[config.mk]
export PLATFORM = asap7
export DESIGN_NAME = gpzda_emitter
export DESIGN_NICKNAME = d
export VERILOG_FILES = /design/src/rtl/gpzda_pkg.sv /design/src/rtl/nmea_checksum_acc.sv /design/src/rtl/gpzda_emitter.sv
export SDC_FILE = /design/constraint.sdc
export NUM_CORES = 1
export LEC_CHECK = 0
export ABC_AREA = 1
export ABC_CLOCK_PERIOD_IN_PS = 365
export BUFFER_PORTS_ARGS = -buffer_cell BUFx2_ASAP7_75t_R
export CORE_MARGIN = 1
export CORE_UTILIZATION = 35
export CORNER = TC
export CTS_CLUSTER_DIAMETER = 20
export DETAILED_ROUTE_END_ITERATION = 8
export GPL_TIMING_DRIVEN = 1
export PLACE_DENSITY = 0.57
export SLEW_MARGIN = 10
export SYNTH_ARGS = -nofsm -noshare
export SYNTH_HDL_FRONTEND = slang
export SYNTH_SLANG_ARGS = --single-unit
[constraint.sdc]
# times in ps, capacitances in fF
create_clock -name clock -period 365 [get_ports clock]
set_input_delay 0 -clock clock [delete_from_list [all_inputs] [get_ports clock]]
set_output_delay 0 -clock clock [all_outputs]
set_load 2 [all_outputs]
[src/rtl/gpzda_pkg.sv]
// Shared constants, types and helpers for the $GPZDA sentence emitter.
package gpzda_pkg;

    localparam int unsigned BYTE_W    = 8;
    localparam int unsigned IDX_W     = 6;
    localparam int unsigned N_WITH_CS = 38;
    localparam int unsigned N_NO_CS   = 35;

    localparam logic [BYTE_W-1:0] ASCII_DOLLAR = 8'h24;
    localparam logic [BYTE_W-1:0] ASCII_COMMA  = 8'h2C;
    localparam logic [BYTE_W-1:0] ASCII_DOT    = 8'h2E;
    localparam logic [BYTE_W-1:0] ASCII_STAR   = 8'h2A;
    localparam logic [BYTE_W-1:0] ASCII_CR     = 8'h0D;
    localparam logic [BYTE_W-1:0] ASCII_LF     = 8'h0A;
    localparam logic [BYTE_W-1:0] ASCII_ZERO   = 8'h30;

    // Byte positions inside the sentence
    localparam logic [IDX_W-1:0] IDX_C0       = 6'd6;
    localparam logic [IDX_W-1:0] IDX_TIME     = 6'd7;
    localparam logic [IDX_W-1:0] IDX_DOT      = 6'd13;
    localparam logic [IDX_W-1:0] IDX_FRAC     = 6'd14;
    localparam logic [IDX_W-1:0] IDX_C1       = 6'd16;
    localparam logic [IDX_W-1:0] IDX_DAY      = 6'd17;
    localparam logic [IDX_W-1:0] IDX_C2       = 6'd19;
    localparam logic [IDX_W-1:0] IDX_MON      = 6'd20;
    localparam logic [IDX_W-1:0] IDX_C3       = 6'd22;
    localparam logic [IDX_W-1:0] IDX_YEAR     = 6'd23;
    localparam logic [IDX_W-1:0] IDX_C4       = 6'd27;
    localparam logic [IDX_W-1:0] IDX_ZH       = 6'd28;
    localparam logic [IDX_W-1:0] IDX_C5       = 6'd30;
    localparam logic [IDX_W-1:0] IDX_ZM       = 6'd31;
    localparam logic [IDX_W-1:0] IDX_CS_FIRST = 6'd1;
    localparam logic [IDX_W-1:0] IDX_CS_LAST  = 6'd32;
    localparam logic [IDX_W-1:0] IDX_STAR     = 6'd33;
    localparam logic [IDX_W-1:0] IDX_CS_HI    = 6'd34;
    localparam logic [IDX_W-1:0] IDX_CS_LO    = 6'd35;
    localparam logic [IDX_W-1:0] IDX_CR_CS    = 6'd36;
    localparam logic [IDX_W-1:0] IDX_LF_CS    = 6'd37;
    localparam logic [IDX_W-1:0] IDX_CR_NO_CS = 6'd33;
    localparam logic [IDX_W-1:0] IDX_LF_NO_CS = 6'd34;

    typedef enum logic {
        ST_IDLE = 1'b0,
        ST_SEND = 1'b1
    } state_t;

    // BCD digit to ASCII; nibbles above 9 pass through unchecked
    function automatic logic [BYTE_W-1:0] bcd_to_ascii(input logic [3:0] d);
        return ASCII_ZERO | {4'h0, d};
    endfunction

    // Nibble to uppercase hex ASCII
    function automatic logic [BYTE_W-1:0] nibble_to_hex_ascii(input logic [3:0] n);
        if (n < 4'd10) begin
            return ASCII_ZERO | {4'h0, n};
        end
        return BYTE_W'(8'h37 + {4'h0, n});
    endfunction

endpackage

[src/rtl/nmea_checksum_acc.sv]
// Running 8-bit XOR over the bytes of one NMEA sentence.
module nmea_checksum_acc
    import gpzda_pkg::*;
(
    input  logic              clock,
    input  logic              reset,
    input  logic              clear,
    input  logic              en,
    input  logic [BYTE_W-1:0] byte_in,
    output logic [BYTE_W-1:0] xor_out
);

    // Accumulate on enable, restart on clear
    always_ff @(posedge clock) begin
        if (reset || clear) begin
            xor_out <= '0;
        end else if (en) begin
            xor_out <= xor_out ^ byte_in;
        end
    end

endmodule

[src/rtl/gpzda_emitter.sv]
// Serialises one "$GPZDA,hhmmss.00,dd,mm,yyyy,ZH,ZM*CS\r\n" sentence per start
// over a valid/ready byte stream. Define NMEA_CHECKSUM_EN to include "*CS";
// without it the sentence ends "ZM\r\n" and no checksum logic is built.
module gpzda_emitter
    import gpzda_pkg::*;
#(
    parameter int unsigned B       = 8,
    parameter logic [47:0] HEADER  = "$GPZDA",
    parameter logic [7:0]  ZONE_HH = 8'h00,
    parameter logic [7:0]  ZONE_MM = 8'h00
) (
    input  logic         clock,
    input  logic         reset,
    input  logic         start,
    input  logic [23:0]  time_bcd,
    input  logic [31:0]  date_bcd,
    output logic [B-1:0] data,
    output logic         valid,
    input  logic         ready,
    output logic         busy,
    output logic         done
);

`ifdef NMEA_CHECKSUM_EN
    localparam int unsigned N = N_WITH_CS;
`else
    localparam int unsigned N = N_NO_CS;
`endif
    localparam logic [IDX_W-1:0] IDX_LAST = IDX_W'(N - 1);

    state_t            state;
    logic [IDX_W-1:0]  index;
    logic [IDX_W-1:0]  sel_idx;
    logic [23:0]       time_q;
    logic [31:0]       date_q;
    logic [BYTE_W-1:0] next_byte;
    logic              hs;
    logic              start_ok;
    logic              last_byte;

    assign hs        = valid & ready;
    // A start in the done cycle is dropped so one pulse never yields two sentences
    assign start_ok  = (state == ST_IDLE) && start && !done;
    assign last_byte = (index == IDX_LAST);
    // Byte to load next: first byte on start, following byte on handshake
    assign sel_idx   = start_ok ? '0 : index + IDX_W'(1);

`ifdef NMEA_CHECKSUM_EN
    logic [BYTE_W-1:0] cs_value;
    logic              cs_en;

    // XOR covers bytes 1..32, taken as each is accepted
    assign cs_en = (state == ST_SEND) && hs &&
                   (index >= IDX_CS_FIRST) && (index <= IDX_CS_LAST);

    nmea_checksum_acc u_checksum (
        .clock   (clock),
        .reset   (reset),
        .clear   (start_ok),
        .en      (cs_en),
        .byte_in (BYTE_W'(data)),
        .xor_out (cs_value)
    );
`endif

    // Sentence byte map, selected by position
    always_comb begin
        next_byte = '0;
        case (sel_idx)
            6'd0:                   next_byte = HEADER[47:40];
            6'd1:                   next_byte = HEADER[39:32];
            6'd2:                   next_byte = HEADER[31:24];
            6'd3:                   next_byte = HEADER[23:16];
            6'd4:                   next_byte = HEADER[15:8];
            6'd5:                   next_byte = HEADER[7:0];
            IDX_C0, IDX_C1, IDX_C2,
            IDX_C3, IDX_C4, IDX_C5: next_byte = ASCII_COMMA;
            IDX_TIME:               next_byte = bcd_to_ascii(time_q[23:20]);
            IDX_TIME + 6'd1:        next_byte = bcd_to_ascii(time_q[19:16]);
            IDX_TIME + 6'd2:        next_byte = bcd_to_ascii(time_q[15:12]);
            IDX_TIME + 6'd3:        next_byte = bcd_to_ascii(time_q[11:8]);
            IDX_TIME + 6'd4:        next_byte = bcd_to_ascii(time_q[7:4]);
            IDX_TIME + 6'd5:        next_byte = bcd_to_ascii(time_q[3:0]);
            IDX_DOT:                next_byte = ASCII_DOT;
            IDX_FRAC,
            IDX_FRAC + 6'd1:        next_byte = ASCII_ZERO;
            IDX_DAY:                next_byte = bcd_to_ascii(date_q[31:28]);
            IDX_DAY + 6'd1:         next_byte = bcd_to_ascii(date_q[27:24]);
            IDX_MON:                next_byte = bcd_to_ascii(date_q[23:20]);
            IDX_MON + 6'd1:         next_byte = bcd_to_ascii(date_q[19:16]);
            IDX_YEAR:               next_byte = bcd_to_ascii(date_q[15:12]);
            IDX_YEAR + 6'd1:        next_byte = bcd_to_ascii(date_q[11:8]);
            IDX_YEAR + 6'd2:        next_byte = bcd_to_ascii(date_q[7:4]);
            IDX_YEAR + 6'd3:        next_byte = bcd_to_ascii(date_q[3:0]);
            IDX_ZH:                 next_byte = bcd_to_ascii(ZONE_HH[7:4]);
            IDX_ZH + 6'd1:          next_byte = bcd_to_ascii(ZONE_HH[3:0]);
            IDX_ZM:                 next_byte = bcd_to_ascii(ZONE_MM[7:4]);
            IDX_ZM + 6'd1:          next_byte = bcd_to_ascii(ZONE_MM[3:0]);
`ifdef NMEA_CHECKSUM_EN
            IDX_STAR:               next_byte = ASCII_STAR;
            IDX_CS_HI:              next_byte = nibble_to_hex_ascii(cs_value[7:4]);
            IDX_CS_LO:              next_byte = nibble_to_hex_ascii(cs_value[3:0]);
            IDX_CR_CS:              next_byte = ASCII_CR;
            IDX_LF_CS:              next_byte = ASCII_LF;
`else
            IDX_CR_NO_CS:           next_byte = ASCII_CR;
            IDX_LF_NO_CS:           next_byte = ASCII_LF;
`endif
            default:                next_byte = '0;
        endcase
    end

    // Sentence FSM with registered stream outputs
    always_ff @(posedge clock) begin
        if (reset) begin
            state  <= ST_IDLE;
            index  <= '0;
            data   <= '0;
            valid  <= 1'b0;
            busy   <= 1'b0;
            done   <= 1'b0;
            time_q <= '0;
            date_q <= '0;
        end else begin
            done <= 1'b0;
            case (state)
                ST_IDLE: begin
                    if (start_ok) begin
                        time_q <= time_bcd;
                        date_q <= date_bcd;
                        index  <= '0;
                        data   <= B'(next_byte);
                        valid  <= 1'b1;
                        busy   <= 1'b1;
                        state  <= ST_SEND;
                    end
                end
                ST_SEND: begin
                    if (hs) begin
                        if (last_byte) begin
                            state <= ST_IDLE;
                            index <= '0;
                            data  <= '0;
                            valid <= 1'b0;
                            busy  <= 1'b0;
                            done  <= 1'b1;
                        end else begin
                            index <= sel_idx;
                            data  <= B'(next_byte);
                        end
                    end
                end
                default: state <= ST_IDLE;
            endcase
        end
    end

endmodule

==> results of run 1 <==
[worst max path at each step]
stage,from,endpoint,slack (ps),cells after the start
2_1_floorplan,index[1]$_SDFFE_PP0P_,data[4]$_SDFFE_PP0P_,19,10
3_3_place_gp,state$_SDFF_PP0_,data[3]$_SDFFE_PP0P_,14,13
3_5_place_dp,state$_SDFF_PP0_,data[0]$_SDFFE_PP0P_,8,13
4_1_cts,state$_SDFF_PP0_,data[5]$_SDFFE_PP0P_,8,10
5_1_grt,index[1]$_SDFFE_PP0P_,data[2]$_SDFFE_PP0P_,-0.006,13
6_report,index[1]$_SDFFE_PP0P_,data[2]$_SDFFE_PP0P_,13,13
[cell usage in the layout (no fill, tap or decap), types with 2 or more instances in the layout]
master	instances
BUFx4_ASAP7_75t_R	9
OA211x2_ASAP7_75t_R	30
NAND3x1_ASAP7_75t_R	23
AO22x1_ASAP7_75t_R	2
AND3x1_ASAP7_75t_R	7
NAND2x1_ASAP7_75t_R	71
NOR2x2_ASAP7_75t_R	6
OR4x1_ASAP7_75t_R	2
BUFx10_ASAP7_75t_R	2
OR3x1_ASAP7_75t_R	7
BUFx3_ASAP7_75t_R	16
NOR3x1_ASAP7_75t_R	9
INVx1_ASAP7_75t_R	56
OA21x2_ASAP7_75t_R	60
DFFHQNx1_ASAP7_75t_R	72
AOI21x1_ASAP7_75t_R	11
NAND2x2_ASAP7_75t_R	3
AO21x1_ASAP7_75t_R	12
OAI21x1_ASAP7_75t_R	15
BUFx2_ASAP7_75t_R	217
AOI22x1_ASAP7_75t_R	5
INVx2_ASAP7_75t_R	5
NOR2x1_ASAP7_75t_R	48
AND2x2_ASAP7_75t_R	7
AND4x1_ASAP7_75t_R	4
BUFx6f_ASAP7_75t_R	3
BUFx4f_ASAP7_75t_R	3
OR2x2_ASAP7_75t_R	2
[power groups by stage]
stage               Sequential (mW)  Combinational, mW  Clock, mW
floorplan                     0.277             0.0809          0
global placement              0.279              0.102          0
detailed placement            0.279              0.102          0
CTS                           0.270              0.129      0.186
global route                  0.271              0.139      0.193
finish                        0.270              0.132      0.182
[worst max-delay path, cell delays in order (launching register included)]
cell and delay, ps:
DFFHQNx1_ASAP7_75t_R 64, NOR2x2_ASAP7_75t_R 31, NAND2x1_ASAP7_75t_R 28, AOI21x1_ASAP7_75t_R 22, NAND2x2_ASAP7_75t_R 24, OAI21x1_ASAP7_75t_R 33, BUFx6f_ASAP7_75t_R 34, NOR2x1_ASAP7_75t_R 16
INVx1_ASAP7_75t_R 17, NOR2x1_ASAP7_75t_R 14, NOR2x1_ASAP7_75t_R 13, NAND2x1_ASAP7_75t_R 14, NOR2x1_ASAP7_75t_R 15, AOI21x1_ASAP7_75t_R 12
[layout make-up]
type | count | area share (%)
tie cells | 1 | 0.0534
repair buffers | 235 | 21.6
multi-input cells | 332 | 43.3
flip-flops and latches | 72 | 25.6
clock buffers | 16 | 2.51
well taps | 96 | 3.42
inverters | 62 | 3.44
[sequential cells by signal, summed over array words and instances (netlist names)]
signal and flops:
busy 1, data 7, date_q 32, done 1
index 6, state 1, time_q 24
[kinds of logic after synthesis]
family,count (synthesis),synth area share [%]
AND/OR/NAND/NOR,192,32.4
buffers and inverters,90,8.36
flip-flops,72,34.1
AO/OA/AOI/OAI,139,24.9
other,1,0.0710
XOR/XNOR,1,0.260
[metal layers]
metal | global-route usage, % | share of wire [%]
M4 | 2.65 | 6.7
M6 | 0 | 0
M7 | 0 | 0
M5 | 2.29 | 2.8
M3 | 14.4 | 46
M2 | 17.3 | 44
[per-stage QoR]
stage / util [%] / TNS (ps)
global placement: 40.1 / 0
floorplan: - / 0
CTS: 47.0 / 0
detailed placement: 40.1 / 0
global route: 47.8 / -0.00588
finish: 47.8 / 0
[what timing repair did]
action | CTS | global route
setup endpoints to repair | 0 | 6
gates resized for setup | 0 | 1
hold buffers | 134 | 12
endpoints found under the hold margin | 66 | 7
setup buffers | 0 | 5
==> run summary, run 1 <==
The worst-margin pin slew came out at 207 ps. The library cell with the highest instance count after synthesis is DFFHQNx1_ASAP7_75t_R. The number of pins exceeding their max-slew limit in the final report came out at 0.

The tree is rooted in a BUFx4_ASAP7_75t_R. The maximum vdd drop came out at 0.00209 V. Detailed routing placed a total of 93 um of wire on M4.

The maximum number of pins on one net before global-route repair is 65. The mapped netlist covers 61.6 um2. The required time of the worst setup path came out at 416 ps.

In this run, CTS created clock tree buffers numbering 9. The power spent charging and discharging nets is 0.151 mW. The worst setup path is captured at a flip-flop.

The gate count of the mapped netlist came out at 495. The commonest register cell after synthesis is DFFHQNx1_ASAP7_75t_R. The kind of critical path is flip-flop to flip-flop. Wires add up to 1.39 mm. The startpoint class of the critical path is a flip-flop. Synthesis produced a netlist with a net count of 555. By area the synthesized netlist is led by DFFHQNx1_ASAP7_75t_R, NAND2x1_ASAP7_75t_R, OA21x2_ASAP7_75t_R. The top-level I/O count is 71. Clock-pin slew was measured on the worst setup and hold paths at 22 ps. The final hold slack came out at 5.74 ps.

The startpoint of the lowest-slack hold path is ready. In this run the power density over the cells is 7130 mW/mm2. The type of the worst min-delay path is input port to flip-flop. The number of filler cells placed in the layout is 879. The data arrival time of the critical path is 403 ps.

The global-route wire length before repair came out at 2.23 mm. Setup violations remaining at the end of the flow were counted as 0. The post-synthesis register bit count is 72. The worst register-to-register path has a setup slack of 13 ps. The synthesized design spends more area on one cell type than any other, namely DFFHQNx1_ASAP7_75t_R.

The combinational cell fraction of total power is 22.6%. The sequential standard cell area came out at 21.0 um2. The first-pass iteration count of the detailed router came out at 3.

Between clock sinks in the finished design, the worst skew comes to 3.64 ps. The routed length per instance came out at 1.71 um. In this run, the number of DRC markers left after iteration 0 of detailed routing was 80. The remaining global-route overflow came out at 0. Counting tap cells, the placed design contains a total of 647 instances.

The number of cells on the worst reg-to-reg path is 13. The cell area after placement came out at 68.7 um2. After floorplanning, the core was divided into 48 placement rows.

For the worst-skew pair, the clock arrives at the later sink with an insertion delay of 63 ps. The buffer depth of the longest clock path is 2. The final net count is 773.

In this run the worst path has a maximum fanout of 9. The average vias per placed instance is 6.05. The full die area came out at 233 um2. After routing the design area is 81.9 um2. The core region is 171 um2. The sequential fraction of the synthesis area is 34.1%.

The area growth from synthesis to layout is 32.9%. The internal portion of total power came out at 0.433 mW. The antenna violation net count after detailed routing is 0. The leakage power is 72.5 nW. Summing all multi-input logic gate instances after layout gives 35.5 um2. The placed wire-length estimate came out at 1.00 mm. The final critical-path setup slack is 13.0 ps.

The average footprint of a synthesized cell came out at 0.124 um2. The number of distinct library cells after synthesis is 35. The placement-stage worst setup slack is 7.62 ps. The die is 15.3 um tall. The count of buffers from port buffering is 69.

The flow ran to the end, and the final reports show no timing, DRC or antenna violations. For this run, the number of Yosys warnings is 1. The via count of the first global-routing pass was 4751. The smallest clock period supported by the final layout is computed as 352 ps. The number of inserted diodes came out at 0.

The fraction of registers with async set or reset after synthesis is 0%. Routability-driven placement finished with a final weighted congestion of 0.568. By count the netlist is led by DFFHQNx1_ASAP7_75t_R, NAND2x1_ASAP7_75t_R, OA21x2_ASAP7_75t_R, INVx1_ASAP7_75t_R, NOR2x1_ASAP7_75t_R.

The deepest level of the CTS H-tree is 3. The reg-to-reg critical path endpoint is data[2]$_SDFFE_PP0P_. In this run the critical register-to-register path is launched from index[1]$_SDFFE_PP0P_. The count of cells along the worst hold path is 4. The count of non-filler cells in the finished layout is 814.

The fmax is 2840 MHz. The worst hold path endpoint is done$_SDFF_PP0_. The die extent in x came out at 15.3 um. The clock tree from TritonCTS is done. The combined global-route utilization of all metal layers came out at 7.51%. The overall via count from detail_route is 4926.

Cells with a size suffix above 1 make up 51.3% of the layout. The final-report hold violation count is 0. The M2 wire length came out at 612 um. Once the floorplan was initialized, standard cells occupied 35.9% of the core. The switching share of total power is 25.8%. Of the post-synthesis cell area, the dominant cell type holds 34.1%. The tool flagged a number of max-cap violations equal to 0.

The relative contribution of the clock network to total power is 31.2%. The final cycle utilization of the critical path came out at 96.4%. The clock sink total came out at 72. After detailed routing, the M3 layer carries 646 um of wire.

The post-route DRC violation count came out at 0. The post-layout total power came out at 0.584 mW. The worst max-slew margin expressed relative to the limit came out at 35.4%. The share of total power dissipated in sequential elements is 46.2%.
Power figures use the tool's default switching activity.
==> inputs of run 2 (changes only) <==
ABC_AREA = not set   (was 1)
PLACE_DENSITY = 0.53   (was 0.57)
==> run summary, run 2 <==
The internal portion of total power came out at 0.394 mW. The largest registers in the layout are date_q x32, time_q x24, data x7. The number of pins exceeding their max-slew limit in the final report is 0.

The post-route minimum period is 335 ps. The maximum number of pins on one net before global-route repair came out at 59. The cell type contributing the most total cell area after synthesis is DFFHQNx1_ASAP7_75t_R. The top cell types in the final layout, fill and taps aside, are BUFx2_ASAP7_75t_R, DFFHQNx1_ASAP7_75t_R, NAND2x1_ASAP7_75t_R.

The fraction of layout cells with a size suffix above 1 came out at 58.3%. The synthesized netlist contains 39 unique library cells. On the critical path the largest part of the delay comes from simple AND/OR/NAND/NOR gates. The max capacitance violation total came out at 0.

The total power divided by cell area came out at 7120 mW/mm2. Walking the worst path, the cells encountered are BUFx3 -> OR2x2 -> OR3x1 -> AO221x1 -> OR2x2 -> NAND3x1 -> OA31x2. The cell area after placement came out at 62.8 um2. The share of synthesized cell area in full adder, half adder and majority cells is 0%. Among the stages of the critical path, the cell type that occurs most often is OR2x2_ASAP7_75t_R. The first global-routing pass estimated 2.27 mm of wire. The relative contribution of the clock network to total power came out at 28.6%.

The area of the placeable core came out at 157 um2. TritonCTS built the clock tree. The number of inserted diodes came out at 0. The cell area that synthesis handed to floorplanning was 56.5 um2.

STA classifies the critical path endpoint as a flip-flop. The highest fanout seen on the critical path came out at 15. The delay contributed by the slowest stage of the critical path is 60 ps.

The final net count came out at 712. STA classifies the critical path startpoint as a flip-flop. Setup repair after global routing left no endpoint under its margin. The fraction of registers with async set or reset after synthesis is 0%. The fmax came out at 2980 MHz.

Clock-pin slew was measured on the worst setup and hold paths at 25 ps. The area fraction in and, or, nand and nor cells after synthesis came out at 29.1%. The cell row count is 46. The number of buffer and inverter instances along the worst setup path came out at 1. The final cycle utilization of the critical path came out at 91.8%. The run finished with clean final reports.

The number of buffers created by CTS came out at 9. The final estimated routing congestion in global placement is 0.583. The worst max-slew margin expressed relative to the limit came out at 44.3%. After the first detailed-routing iteration, the DRC count stood at 119. In the synthesized netlist, the number of instances is 429. The y dimension of the die came out at 14.7 um. The commonest cells after synthesis are DFFHQNx1_ASAP7_75t_R, NAND2x1_ASAP7_75t_R, OA211x2_ASAP7_75t_R, BUFx2_ASAP7_75t_R, OR3x1_ASAP7_75t_R. The top-level I/O count is 71.

For the worst setup path, the data required time is 419 ps. The placed wire-length estimate is 1.02 mm. The final-report hold violation count is 0.

The via count of the first global-routing pass is 4728. The remaining global-route overflow came out at 0. The area growth from synthesis to layout is 35.1%. Counting flops and latches in the post-synthesis netlist gives 72.

DFFHQNx1_ASAP7_75t_R is the most common cell in the netlist. The slowest stage of the critical path is the DFFHQNx1_ASAP7_75t_R cell. The switching share of total power is 27.5%. Sequential cells account for 49.3% of the total power. The post-layout total power is 0.544 mW. Dividing the detail-routed via count by the number of cells gives 6.78. The clock sink total is 72. The first-pass iteration count of the detailed router is 5. The worst-margin pin slew came out at 178 ps. The share of Yosys cell area claimed by the top area cell type is 37.2%.

The register ranked first by flip-flop count is date_q. The overall via count from detail_route is 5077. The routed length per instance is 1.97 um.

The buffer cell driving the clock tree root is BUFx4_ASAP7_75t_R. The power spent charging and discharging nets came out at 0.149 mW. For this run, the number of Yosys warnings is 1. After detailed routing, the number of remaining DRC violations is 0. Combinational logic burns 22.0% of the power. The detail route stage leaves a number of antenna-violating nets equal to 0. The combined global-route utilization of all metal layers came out at 8.41%.

The sequential fraction of the synthesis area is 37.2%. After Yosys synthesis, XOR and XNOR cells account for 1.45% of the synthesized area. After synthesis, the cell types taking the most area are DFFHQNx1_ASAP7_75t_R, OA211x2_ASAP7_75t_R, NAND2x1_ASAP7_75t_R. By area, the combinational part of the netlist is dominated by simple AND/OR/NAND/NOR gates. The post-CTS resize count came out at 0. The effective utilization at floorplan came out at 36.0%. The number of buffers added to fix hold violations after cts came out at 120. Data on the critical path arrives at its endpoint at 389 ps. The number of endpoints failing setup at the final stage came out at 0. The maximum vdd drop is 0.00203 V. The average footprint of a synthesized cell is 0.132 um2. The die extent in x came out at 14.7 um.

The post-synthesis compound-gate area fraction came out at 25.2%. The internal reg-to-reg setup slack is 30 ps. The post-CTS setup repair buffer count came out at 0. The latest clock arrival within the worst-skew pair is 65 ps. The leakage power came out at 67.7 nW. Leaving out fill and tap cells, the most frequent cell in the layout is BUFx2_ASAP7_75t_R. The net count of the mapped netlist came out at 489. The aggregate negative setup slack is 0 ps. The final clock skew came out at 4.21 ps. The tightest min-delay check is of the input port to flip-flop type. For this run, the leading register cell type out of synthesis is DFFHQNx1_ASAP7_75t_R. The total wirelength of the detailed-routed design came out at 1.48 mm.

The number of flip-flops under the largest register name came out at 32. The count of buffers from port buffering is 69. Once layout is done, the placed cells without fillers occupy 76.3 um2. The deepest level of the CTS H-tree came out at 3.

No sink is reached through more buffers than the 2 on the longest clock path. The setup path with the least slack is of type flip-flop to flip-flop. The full die area came out at 216 um2.
-- run 2: worst reg2reg max path, stage delays in order (launching register included) --
cell and delay, ps:
DFFHQNx1_ASAP7_75t_R 60, BUFx3_ASAP7_75t_R 38, OR2x2_ASAP7_75t_R 45, OR3x1_ASAP7_75t_R 39, AO221x1_ASAP7_75t_R 58, OR2x2_ASAP7_75t_R 37
NAND3x1_ASAP7_75t_R 18, OA31x2_ASAP7_75t_R 29
-- run 2: final timing paths --
check | start | endpoint | cells past startpoint
setup / recovery | index[1]$_SDFFE_PP0P_ | data[2]$_SDFFE_PP0P_ | 7
hold / removal | time_bcd[20] | time_q[20]$_SDFFE_PP0P_ | 4
setup reg to reg | index[1]$_SDFFE_PP0P_ | data[2]$_SDFFE_PP0P_ | 7
hold reg to reg | data[6]$_SDFFE_PP0P_ | data[6]$_SDFFE_PP0P_ | 1
-- run 2: cell families after synthesis --
group                  count (synthesis)
AND/OR/NAND/NOR                      174
buffers and inverters                 61
other                                  1
XOR/XNOR                               5
flip-flops                            72
AO/OA/AOI/OAI                        116
-- run 2: metal layers --
layer	routed length [um]	vias to the layer above	part of all wire, %	track usage, %
M1	-	2009	-	-
M2	567	2652	38	18.6
M3	709	341	48	16.3
M4	132	75	8.9	2.70
M5	70	0	4.7	3.59
M6	0	0	0	0
M7	0	-	0	0
-- run 2: power groups by stage --
stage,sequential (mW),clock (mW),combinational (mW)
3_3_place_gp,0.278,0,0.0845
5_1_grt,0.269,0.164,0.125
3_5_place_dp,0.278,0,0.0847
2_1_floorplan,0.275,0,0.0654
4_1_cts,0.268,0.158,0.110
6_report,0.268,0.156,0.120
-- run 2: through the flow --
stage | instances | hold slack (ps) | utilization (%) | setup WS, ps
2_1_floorplan | 429 | -1.89 | - | 58.2
4_1_cts | 706 | -36.5 | 46.6 | 32.2
3_3_place_gp | 570 | 35.7 | 40.0 | 34.6
5_1_grt | 749 | 0.405 | 48.6 | 22.4
6_report | 749 | 3.81 | 48.6 | 29.8
3_5_place_dp | 570 | 35.9 | 40.0 | 32.5
-- run 2: cell type report --
| class | instances | area (um2) |
|---|---|---|
| clock inverters | 4 | 0.321 |
| flip-flops and latches | 72 | 21.0 |
| tie cells | 1 | 0.0437 |
| multi-input cells | 295 | 31.5 |
| fillers | 832 | 80.6 |
| clock buffers | 12 | 1.31 |
| inverters | 24 | 1.06 |
| repair buffers | 249 | 18.5 |
| well taps | 92 | 2.68 |
